[src/rtl/mc_control_unit_if.sv]
// Control-unit bus: instruction fields and ALU flag in, datapath controls and debug out.
// The control unit takes the master modport; the datapath side takes the slave modport.
interface mc_control_unit_if #(
    parameter int unsigned STATE_W = 4
);
    logic [6:0]         op;
    logic [2:0]         funct3;
    logic               funct7b5;
    logic               Zero;
    logic               PCWrite;
    logic               AdrSrc;
    logic               MemWrite;
    logic               IRWrite;
    logic               RegWrite;
    logic [1:0]         ResultSrc;
    logic [1:0]         ALUSrcA;
    logic [1:0]         ALUSrcB;
    logic [1:0]         ImmSrc;
    logic [2:0]         ALUControl;
    logic               retire;
    logic               illegal;
    logic [STATE_W-1:0] state_dbg;

    modport master (
        input  op, funct3, funct7b5, Zero,
        output PCWrite, AdrSrc, MemWrite, IRWrite, RegWrite, ResultSrc, ALUSrcA, ALUSrcB,
        output ImmSrc, ALUControl, retire, illegal, state_dbg
    );

    modport slave (
        output op, funct3, funct7b5, Zero,
        input  PCWrite, AdrSrc, MemWrite, IRWrite, RegWrite, ResultSrc, ALUSrcA, ALUSrcB,
        input  ImmSrc, ALUControl, retire, illegal, state_dbg
    );
endinterface

[src/rtl/mc_control_unit.sv]
// Multicycle RV32 control unit: main FSM with registered Moore controls plus ALU decoder.
// Supports lw, sw, R-type, I-type ALU, beq and jal; unknown opcodes lock into TRAP.
module mc_control_unit #(
    parameter int unsigned STATE_W = 4
) (
    input  logic               clk,
    input  logic               rst_n,
    mc_control_unit_if.master  bus
);

    typedef enum logic [3:0] {
        StFetch    = 4'd0,
        StDecode   = 4'd1,
        StMemAdr   = 4'd2,
        StMemRead  = 4'd3,
        StMemWb    = 4'd4,
        StMemWrite = 4'd5,
        StExecuteR = 4'd6,
        StAluWb    = 4'd7,
        StExecuteI = 4'd8,
        StJal      = 4'd9,
        StBeq      = 4'd10,
        StTrap     = 4'd11
    } state_e;

    localparam logic [6:0] OpLw   = 7'b0000011;
    localparam logic [6:0] OpSw   = 7'b0100011;
    localparam logic [6:0] OpR    = 7'b0110011;
    localparam logic [6:0] OpI    = 7'b0010011;
    localparam logic [6:0] OpBeq  = 7'b1100011;
    localparam logic [6:0] OpJal  = 7'b1101111;

    localparam logic [1:0] AluOpAdd   = 2'b00;
    localparam logic [1:0] AluOpSub   = 2'b01;
    localparam logic [1:0] AluOpFunct = 2'b10;

    localparam logic [2:0] AluAdd = 3'b000;
    localparam logic [2:0] AluSub = 3'b001;
    localparam logic [2:0] AluAnd = 3'b010;
    localparam logic [2:0] AluOr  = 3'b011;
    localparam logic [2:0] AluSlt = 3'b101;

    typedef struct packed {
        logic       pc_update;
        logic       branch;
        logic       adr_src;
        logic       mem_write;
        logic       ir_write;
        logic       reg_write;
        logic [1:0] result_src;
        logic [1:0] alu_src_a;
        logic [1:0] alu_src_b;
        logic [1:0] alu_op;
        logic       retire;
        logic       illegal;
    } ctrl_t;

    state_e state_q, state_d;
    ctrl_t  ctrl_q;

    // Control word for a state; registered alongside the state so outputs come straight from flops.
    function automatic ctrl_t ctrl_for(input state_e s);
        ctrl_t c;
        c = '0;
        case (s)
            StFetch: begin
                c.ir_write   = 1'b1;
                c.alu_src_b  = 2'b10;
                c.result_src = 2'b10;
                c.pc_update  = 1'b1;
            end
            StDecode: begin
                c.alu_src_a = 2'b01;
                c.alu_src_b = 2'b01;
            end
            StMemAdr: begin
                c.alu_src_a = 2'b10;
                c.alu_src_b = 2'b01;
            end
            StMemRead: begin
                c.adr_src = 1'b1;
            end
            StMemWb: begin
                c.result_src = 2'b01;
                c.reg_write  = 1'b1;
                c.retire     = 1'b1;
            end
            StMemWrite: begin
                c.adr_src   = 1'b1;
                c.mem_write = 1'b1;
                c.retire    = 1'b1;
            end
            StExecuteR: begin
                c.alu_src_a = 2'b10;
                c.alu_op    = AluOpFunct;
            end
            StExecuteI: begin
                c.alu_src_a = 2'b10;
                c.alu_src_b = 2'b01;
                c.alu_op    = AluOpFunct;
            end
            StAluWb: begin
                c.reg_write = 1'b1;
                c.retire    = 1'b1;
            end
            StBeq: begin
                c.alu_src_a = 2'b10;
                c.alu_op    = AluOpSub;
                c.branch    = 1'b1;
                c.retire    = 1'b1;
            end
            StJal: begin
                c.alu_src_a = 2'b01;
                c.alu_src_b = 2'b10;
                c.pc_update = 1'b1;
            end
            StTrap: begin
                c.illegal = 1'b1;
            end
            default: c = '0;
        endcase
        return c;
    endfunction

    always_comb begin
        state_d = state_q;
        case (state_q)
            StFetch:    state_d = StDecode;
            StDecode: begin
                case (bus.op)
                    OpLw, OpSw: state_d = StMemAdr;
                    OpR:        state_d = StExecuteR;
                    OpI:        state_d = StExecuteI;
                    OpBeq:      state_d = StBeq;
                    OpJal:      state_d = StJal;
                    default:    state_d = StTrap;
                endcase
            end
            StMemAdr:   state_d = (bus.op == OpSw) ? StMemWrite : StMemRead;
            StMemRead:  state_d = StMemWb;
            StMemWb:    state_d = StFetch;
            StMemWrite: state_d = StFetch;
            StExecuteR: state_d = StAluWb;
            StExecuteI: state_d = StAluWb;
            StAluWb:    state_d = StFetch;
            StBeq:      state_d = StFetch;
            StJal:      state_d = StAluWb;
            StTrap:     state_d = StTrap;
            default:    state_d = StTrap;
        endcase
    end

    always_ff @(posedge clk or negedge rst_n) begin
        if (!rst_n) begin
            state_q <= StFetch;
            ctrl_q  <= ctrl_for(StFetch);
        end else begin
            state_q <= state_d;
            ctrl_q  <= ctrl_for(state_d);
        end
    end

    // Enables are masked by rst_n so a mid-instruction reset kills every write at once, while
    // the FETCH controls are already in place for the first edge after release.
    assign bus.PCWrite  = rst_n & (ctrl_q.pc_update | (ctrl_q.branch & bus.Zero));
    assign bus.IRWrite  = rst_n & ctrl_q.ir_write;
    assign bus.MemWrite = rst_n & ctrl_q.mem_write;
    assign bus.RegWrite = rst_n & ctrl_q.reg_write;
    assign bus.retire   = rst_n & ctrl_q.retire;
    assign bus.illegal  = rst_n & ctrl_q.illegal;

    assign bus.AdrSrc    = ctrl_q.adr_src;
    assign bus.ResultSrc = ctrl_q.result_src;
    assign bus.ALUSrcA   = ctrl_q.alu_src_a;
    assign bus.ALUSrcB   = ctrl_q.alu_src_b;
    assign bus.state_dbg = STATE_W'(state_q);

    always_comb begin
        case (bus.op)
            OpSw:    bus.ImmSrc = 2'b01;
            OpBeq:   bus.ImmSrc = 2'b10;
            OpJal:   bus.ImmSrc = 2'b11;
            default: bus.ImmSrc = 2'b00;
        endcase
    end

    // Only R-type (op[5] set) turns funct3=000 with funct7b5 into sub; addi never does.
    always_comb begin
        bus.ALUControl = AluAdd;
        case (ctrl_q.alu_op)
            AluOpSub: bus.ALUControl = AluSub;
            AluOpFunct: begin
                case (bus.funct3)
                    3'b000:  bus.ALUControl = (bus.op[5] & bus.funct7b5) ? AluSub : AluAdd;
                    3'b010:  bus.ALUControl = AluSlt;
                    3'b110:  bus.ALUControl = AluOr;
                    3'b111:  bus.ALUControl = AluAnd;
                    default: bus.ALUControl = AluAdd;
                endcase
            end
            default: bus.ALUControl = AluAdd;
        endcase
    end

endmodule
[src/flat_wrapper.sv]
// flat-port wrapper written by rule: the top's interface ports become plain ports
module mc_control_unit_flat 
#(
    parameter int unsigned STATE_W = 4
)
  (clk, rst_n, bus_op, bus_funct3, bus_funct7b5, bus_Zero, bus_PCWrite, bus_AdrSrc, bus_MemWrite, bus_IRWrite, bus_RegWrite, bus_ResultSrc, bus_ALUSrcA, bus_ALUSrcB, bus_ImmSrc, bus_ALUControl, bus_retire, bus_illegal, bus_state_dbg);
  mc_control_unit_if #(.STATE_W(STATE_W)) bus_i ();
  input  logic clk;
  input  logic rst_n;
  input wire logic [$bits(bus_i.op)-1:0] bus_op;
  input wire logic [$bits(bus_i.funct3)-1:0] bus_funct3;
  input wire logic [$bits(bus_i.funct7b5)-1:0] bus_funct7b5;
  input wire logic [$bits(bus_i.Zero)-1:0] bus_Zero;
  output wire logic [$bits(bus_i.PCWrite)-1:0] bus_PCWrite;
  output wire logic [$bits(bus_i.AdrSrc)-1:0] bus_AdrSrc;
  output wire logic [$bits(bus_i.MemWrite)-1:0] bus_MemWrite;
  output wire logic [$bits(bus_i.IRWrite)-1:0] bus_IRWrite;
  output wire logic [$bits(bus_i.RegWrite)-1:0] bus_RegWrite;
  output wire logic [$bits(bus_i.ResultSrc)-1:0] bus_ResultSrc;
  output wire logic [$bits(bus_i.ALUSrcA)-1:0] bus_ALUSrcA;
  output wire logic [$bits(bus_i.ALUSrcB)-1:0] bus_ALUSrcB;
  output wire logic [$bits(bus_i.ImmSrc)-1:0] bus_ImmSrc;
  output wire logic [$bits(bus_i.ALUControl)-1:0] bus_ALUControl;
  output wire logic [$bits(bus_i.retire)-1:0] bus_retire;
  output wire logic [$bits(bus_i.illegal)-1:0] bus_illegal;
  output wire logic [$bits(bus_i.state_dbg)-1:0] bus_state_dbg;
  assign bus_i.op = bus_op;
  assign bus_i.funct3 = bus_funct3;
  assign bus_i.funct7b5 = bus_funct7b5;
  assign bus_i.Zero = bus_Zero;
  assign bus_PCWrite = bus_i.PCWrite;
  assign bus_AdrSrc = bus_i.AdrSrc;
  assign bus_MemWrite = bus_i.MemWrite;
  assign bus_IRWrite = bus_i.IRWrite;
  assign bus_RegWrite = bus_i.RegWrite;
  assign bus_ResultSrc = bus_i.ResultSrc;
  assign bus_ALUSrcA = bus_i.ALUSrcA;
  assign bus_ALUSrcB = bus_i.ALUSrcB;
  assign bus_ImmSrc = bus_i.ImmSrc;
  assign bus_ALUControl = bus_i.ALUControl;
  assign bus_retire = bus_i.retire;
  assign bus_illegal = bus_i.illegal;
  assign bus_state_dbg = bus_i.state_dbg;
  mc_control_unit #(.STATE_W(STATE_W)) u_core (.clk(clk), .rst_n(rst_n), .bus(bus_i));
endmodule
[config.mk]
export PLATFORM = ihp-sg13g2
export DESIGN_NAME = mc_control_unit_flat
export DESIGN_NICKNAME = d
export VERILOG_FILES = /design/src/rtl/mc_control_unit_if.sv /design/src/rtl/mc_control_unit.sv /design/src/flat_wrapper.sv
export SDC_FILE = /design/constraint.sdc
export NUM_CORES = 1
export LEC_CHECK = 0
export ABC_AREA = 0
export BUFFER_PORTS_ARGS = -buffer_cell sg13g2_buf_2
export CAP_MARGIN = 20
export CORE_UTILIZATION = 40
export CTS_BUF_LIST = sg13g2_buf_4
export CTS_CLUSTER_SIZE = 4
export DETAILED_ROUTE_END_ITERATION = 6
export PLACE_DENSITY = 0.64
export SLEW_MARGIN = 20
export SYNTH_ARGS = -nofsm -noshare
export SYNTH_HDL_FRONTEND = slang
export SYNTH_SLANG_ARGS = --single-unit
export TNS_END_PERCENT = 20
[constraint.sdc]
create_clock -name clk -period 1.05 [get_ports clk]
set_clock_uncertainty 0.05 [all_clocks]
set_input_delay 0.0525 -clock clk [delete_from_list [all_inputs] [get_ports clk]]
set_output_delay 0.0525 -clock clk [all_outputs]
set_load 0.02 [all_outputs]
# ---- Word level (Yosys, flattened, before mapping)
# Cells that the tools add are included.
# W data, S select, Z words.
dict set report totals {
  reg_bits 20
  in_bits 14
  out_inout_bits 22
  word_cells 87
}
dict set report op_classes {
  n_eq_ne 32
  mux 19
  bitwise_logic 9
  n_reduce_logical 14
}
# cell n
set op_table {}
lappend op_table {{$eq A4 B3 Y1 const B} 8}
lappend op_table {{$eq A4 B4 Y1 const B} 7}
lappend op_table {{$pmux W4 S6} 1}
lappend op_table {{$pmux W4 S5} 1}
lappend op_table {{$eq A4 B2 Y1 const B} 4}
lappend op_table {{$pmux W2 S2} 4}
lappend op_table {{$eq A7 B6 Y1 const B} 2}
lappend op_table {{$eq A7 B7 Y1 const B} 2}
lappend op_table {{$pmux W3 S4} 1}
lappend op_table {{$reduce_or A2 Y1} 6}
lappend op_table {{$reduce_or A4 Y1} 3}
lappend op_table {{$mux W1} 9}
lappend op_table {{$and A1 B1 Y1} 8}
lappend op_table {{$eq A4 B1 Y1 const B} 2}
lappend op_table {{$logic_not A4 Y1} 2}
lappend op_table {{$eq A7 B2 Y1 const B} 1}
lappend op_table {{$eq A7 B5 Y1 const B} 1}
lappend op_table {{$eq A3 B3 Y1 const B} 2}
lappend op_table {{$pmux W2 S3} 1}
lappend op_table {{$pmux W3 S2} 1}
lappend op_table {{$reduce_or A3 Y1} 2}
lappend op_table {{$eq A3 B2 Y1 const B} 1}
lappend op_table {{$logic_not A3 Y1} 1}
lappend op_table {{$mux W3} 1}
lappend op_table {{other kinds (3)} 3}

# ---- Longest topological paths before layout
dict set report depth {
  depth_word 7
  depth_mapped 8
  mapped_depth_nobuf 7
}

# ---- Worst setup path before layout
# OpenSTA, ideal clock, no wires.
dict set report synth_path {
  kind {reg-to-reg}
  from {reg u_core.state_q[2], in the netlist u_core.bus.state_dbg[2]}
  to {reg u_core.ctrl_q, in the netlist u_core.bus.ALUSrcB[0]}
  setup_time_ps 117
  t_arrival_ps 1009
  required_ps 883
  slack_ps -126
  path_stages_with_launch 8
  n_path_buf 1
  period_less_slack_ps 1176
  cell_sequence {dfrbpq_1 buf_16 nor3_2 nand3_1 nor3_2 o21ai_1 o21ai_1 a21o_1}
}
dict set report synth_via {
  elab_chain_len 6
  elab_cells_between_ends 22
  cone_classes {eq/ne (14); mux (2); reduce/logical (6)}
}
# item line
set synth_rtl {}
lappend synth_rtl {{start, declared} mc_control_unit.sv:58} ;# state_e state_q, state_d;
lappend synth_rtl {{start signal, assigned} mc_control_unit.sv:155} ;# state_q <= StFetch;
lappend synth_rtl {{start signal, assigned} mc_control_unit.sv:158} ;# state_q <= state_d;
lappend synth_rtl {{$eq A4 B3 Y1 / $eq A4 B4 Y1 (equally long branches)} mc_control_unit.sv:127} ;# case (state_q)
lappend synth_rtl {{$reduce_or A4 Y1 (no line) / $reduce_or A3 Y1 (equally long branches)} -}
lappend synth_rtl {{$pmux W4 S6 (*)} mc_control_unit.sv:127}
lappend synth_rtl {{$eq A4 B1 Y1, or another cell as far along} mc_control_unit.sv:65} ;# case (s)
lappend synth_rtl {{$reduce_or A3 Y1 (no line) / $reduce_or A2 Y1 (equally long branches)} -}
lappend synth_rtl {{$pmux W2 S2 (*)} mc_control_unit.sv:65}
lappend synth_rtl {{end signal, assigned} mc_control_unit.sv:156} ;# ctrl_q <= ctrl_for(StFetch);
lappend synth_rtl {{end signal, assigned} mc_control_unit.sv:159} ;# ctrl_q <= ctrl_for(state_d);
lappend synth_rtl {{end, declared} mc_control_unit.sv:59} ;# ctrl_t ctrl_q;
# Mark *: on every way between the ends. The rest lies on a longest branch, timed or not.

# ---- Worst setup path after layout
dict set report layout_path {
  from {reg u_core.state_q[2], in the netlist u_core.bus.state_dbg[2]}
  to {reg u_core.ctrl_q[3] (netlist bit)}
}
dict set report layout_via {
  elab_chain_len 6
  elab_cells_between_ends 19
  cone_classes {eq/ne (13); mux (2); reduce/logical (4)}
}
# item line
set layout_rtl {}
lappend layout_rtl {{$eq A4 B3 Y1 / $eq A4 B4 Y1 (equally long branches)} mc_control_unit.sv:127}
lappend layout_rtl {{$reduce_or A4 Y1 (no line) / $reduce_or A3 Y1 (equally long branches)} -}
lappend layout_rtl {{$pmux W4 S6 (*)} mc_control_unit.sv:127}
lappend layout_rtl {{$eq A4 B3 Y1 / $eq A4 B4 Y1 (equally long branches)} mc_control_unit.sv:65}
lappend layout_rtl {{$reduce_or A2 Y1 (no line)} -}
lappend layout_rtl {{$pmux W2 S2 (*)} mc_control_unit.sv:65}
# Marks and branches as above.

==> impl_metrics.tcl <==
set metrics [dict create \
    stdcell_count 200 \
    finalCoreUtilization 0.583 \
    multi_input_gate_area_in_the_final_layout_sq_um 862 \
    maxCapViolCount 0 \
    number_of_antenna_violations_at_the_first_check_in_global_routing 0 \
    effective_utilization_at_floorplan 0.424 \
    timing.hold.ws_ps 64.0 \
    synth_fp_nets 135 \
    switchingPower_uw 183 \
    timing.critical_path.arrival_ps 1120 \
    syn_inst 121 \
    final_hold_viol_count 0 \
    wire_length_of_the_first_global_routing_pass_microns 6070 \
    timing_worst_setup_path_type "reg -> reg" \
    maximum_number_of_pins_on_one_net_before_global_route_repair 9 \
    floorplan.io_pins 36 \
    clk_latency_ps 180 \
    via_count 1008 \
    tightestPinTransition_ps 172 \
    dpl-instance-area_sq_um 2310 \
    finalInstanceArea_sq_um 2500 \
    dp_cells 182 \
    failed_checks "setup timing" \
    critical_path.startpoint_type "register" \
    cp_data_required_time_ps 1060 \
    cts-buffers-inserted 5 \
    final_critical_path_setup_slack_ps -61.1 \
    postCtsHoldBufs 0 \
    n_antenna_cell 0 \
    ys_seq_elements 17 \
    finalSetupViolCount 7 \
    synth.top_cells.by_area "dfrbpq_1 46%, and2_1 6.0%, o21ai_1 5.0%, nand2_1 4.4%, nor2_1 4.0%" \
    io_buffer_count 35 \
    power-per-cell-area_nw_per_um2 495 \
    combinational_fraction_of_design_power 0.050 \
    timing.critical_path.fanout_max 7 \
    crit_chain "nor3_2, nand3_1, nor3_2, o21ai_1, buf_2, buf_2, o21ai_1" \
    post_synth_most_frequent_cells "17 x dfrbpq_1, 12 x and2_1, 11 x nand2_1, 10 x nor2_1, 10 x o21ai_1" \
    fp-row-count 17 \
    drc 0 \
    syn-mean-instance-area_sq_um 15.0 \
    number_of_global_route_vias_before_repair 1038 \
    fmax_mhz 900 \
    total_leakage_power_uw 0.121 \
    final_antenna_net_count 0 \
    hold_path.class "in -> async" \
    crit_path_end_kind "register" \
    critical_path.slowest_cell "dfrbpq_2" \
    synthesis.area_sq_um 1820 \
    design.die.area_sq_um 10500 \
    avg_vias_per_cell 5.04 \
    synth.largest_area_cell "dfrbpq_1" \
    setup_tns_ps -272 \
    count_of_different_cell_masters_after_synthesis 28 \
    slew_headroom 0.931 \
    layout.area.seq_sq_um 840 \
    power.sequential.fraction 0.681 \
    timing.final.max_slew_violations 0 \
    tritoncts "done" \
    layout_worst_path_cycle_share 1.06 \
    layout-drive-gt1-share 0.315 \
    seq_area_frac_synth 0.458 \
    outcome "finished with violations" \
    clock_tree.buffer_depth 2 \
    detailedRoute.firstIterationViolations 38 \
    grt_overflow 0 \
    power.ir.vdd_worst_uv 4750 \
    areaGrowthSynthToFinish_pct 37.4 \
    groute.usage.overall 0.0539 \
    num_tap_cells 0 \
    power_switching_share 0.148 \
    clock-sinks 17 \
    drt_pass1_iterations 4 \
    finalNetCount 213 \
    synth.top_cell.area_share 0.458 \
    cts.htree.levels 2 \
    yosys.cell_count.top_type "dfrbpq_1" \
    floorplan.die.height_microns 102 \
    detail_route.wl_per_cell_microns 19.1 \
    cp_slowest_stage_delay_ps 220 \
    yosys_most_used_dff "dfrbpq_1" \
    wirelength_microns 3820 \
    cts.reportedPaths.clkPinSlew_ps 40 \
    clkPwrFrac 0.269 \
    gp_routability_congestion 0.503 \
    yosys_warnings 1 \
    die_w_microns 102 \
    power.internal_uw 1050 \
    core_region_area_sq_um 4290 \
    nFillCells 264 \
    grt_setup_unrepaired "true" \
    dp.final_hpwl_microns 3090 \
    cell_at_the_root_of_the_clock_tree "buf_4" \
    number_of_max_fanout_violations_in_the_final_report 0 \
    finalWorstPathRequiredPeriod_ps 1110 \
]
==> final timing paths <==
path	from	to	slack [ps]	cells after the start
setup / recovery	u_core.bus.state_dbg[2]	u_core.ctrl_q[3]	-60	7
hold / removal	rst_n	u_core.bus.ALUSrcA[0]	60	1
setup reg to reg	u_core.bus.state_dbg[2]	u_core.ctrl_q[3]	-60	7
hold reg to reg	u_core.bus.state_dbg[0]	u_core.bus.ALUSrcA[0]	340	2
max in group asynchronous	rst_n	u_core.bus.state_dbg[0]	610	3
min in group clk	bus_op[4]	u_core.ctrl_q[12]	130	4
==> per-layer routing <==
layer | wire length, microns | GRT usage
Metal4 | 38 | 0
Metal2 | 2260 | 0.148
Metal5 | 0 | 0
Metal3 | 1530 | 0.0774
==> through the flow <==
stage,setup slack (ps),power (uW)
2_1_floorplan,-77.5,871
4_1_cts,-52.6,1250
3_5_place_dp,-104,914
6_report,-61.1,1240
5_1_grt,-140,1280
3_3_place_gp,-81.9,913
==> state kept, by name, indices dropped and copies added, names as in the netlist <==
| signal | cells |
|---|---|
| u_core.ctrl_q | 8 |
| u_core.bus.ALUSrcA | 2 |
| u_core.bus.ALUSrcB | 1 |
| u_core.bus.AdrSrc | 1 |
| u_core.bus.state_dbg | 4 |
| u_core.bus.ResultSrc | 1 |
==> cells by family after synthesis <==
| logic type | synth area share |
|---|---|
| compound gates | 0.116 |
| xor+xnor | 0.00798 |
| buf+inv | 0.0818 |
| flops | 0.458 |
| simple gates | 0.337 |
==> repair_timing <==
item | 4_1_cts | 5_1_grt
pin swaps | 11 | 9
gates resized for setup | 3 | 4
setup buffers | 7 | 3
setup endpoints to repair | 10 | 11
==> power groups by stage <==
stage	registers (uW)	logic, uW	clock network [uW]
global route	841	68.3	373
floorplan	851	20.1	0
finish	842	62.2	333
global placement	851	61.8	0
detailed placement	851	62.6	0
CTS	842	62.7	342
==> worst max-delay path, delay by kind of cell (launching register included) <==
family / cells / cell delay (ps)
buffers and inverters: 2 / 190
AND/OR/NAND/NOR: 3 / 340
AO/OA/AOI/OAI: 2 / 180
flip-flops: 1 / 220
==> layout by cell type, fill, tap and decap left out <==
| cell type | n |
|---|---|
| buf_2 | 41 |
| buf_1 | 37 |
| dfrbpq_1 | 13 |
| and2_1 | 12 |
| nand2_1 | 11 |
| inv_1 | 10 |
| o21ai_1 | 10 |
| nor2_1 | 9 |
| nand2b_1 | 6 |
| a21oi_1 | 5 |
| buf_4 | 5 |
| nor2b_1 | 4 |
| nand3_1 | 4 |
| dfrbpq_2 | 4 |
| nor3_2 | 3 |
| and4_1 | 3 |
| nor3_1 | 3 |
| a21o_1 | 3 |
| nor2b_2 | 2 |
| nor2_2 | 2 |
| a22oi_1 | 2 |
| or2_1 | 2 |
| nand2b_2 | 1 |
| nand4_1 | 1 |
| a21oi_2 | 1 |
| nor4_2 | 1 |
| inv_2 | 1 |
| xnor2_1 | 1 |
| and3_1 | 1 |
| or2_2 | 1 |
| buf_8 | 1 |
==> layout make-up <==
class | count | area share
sequential | 17 | 0.336
inverter | 8 | 0.0181
timing repair buffer | 79 | 0.266
clock buffer | 5 | 0.0290
clock inverter | 3 | 0.00653
multi-input combinational | 88 | 0.345
No activity file was read; power rests on OpenSTA's default activity.
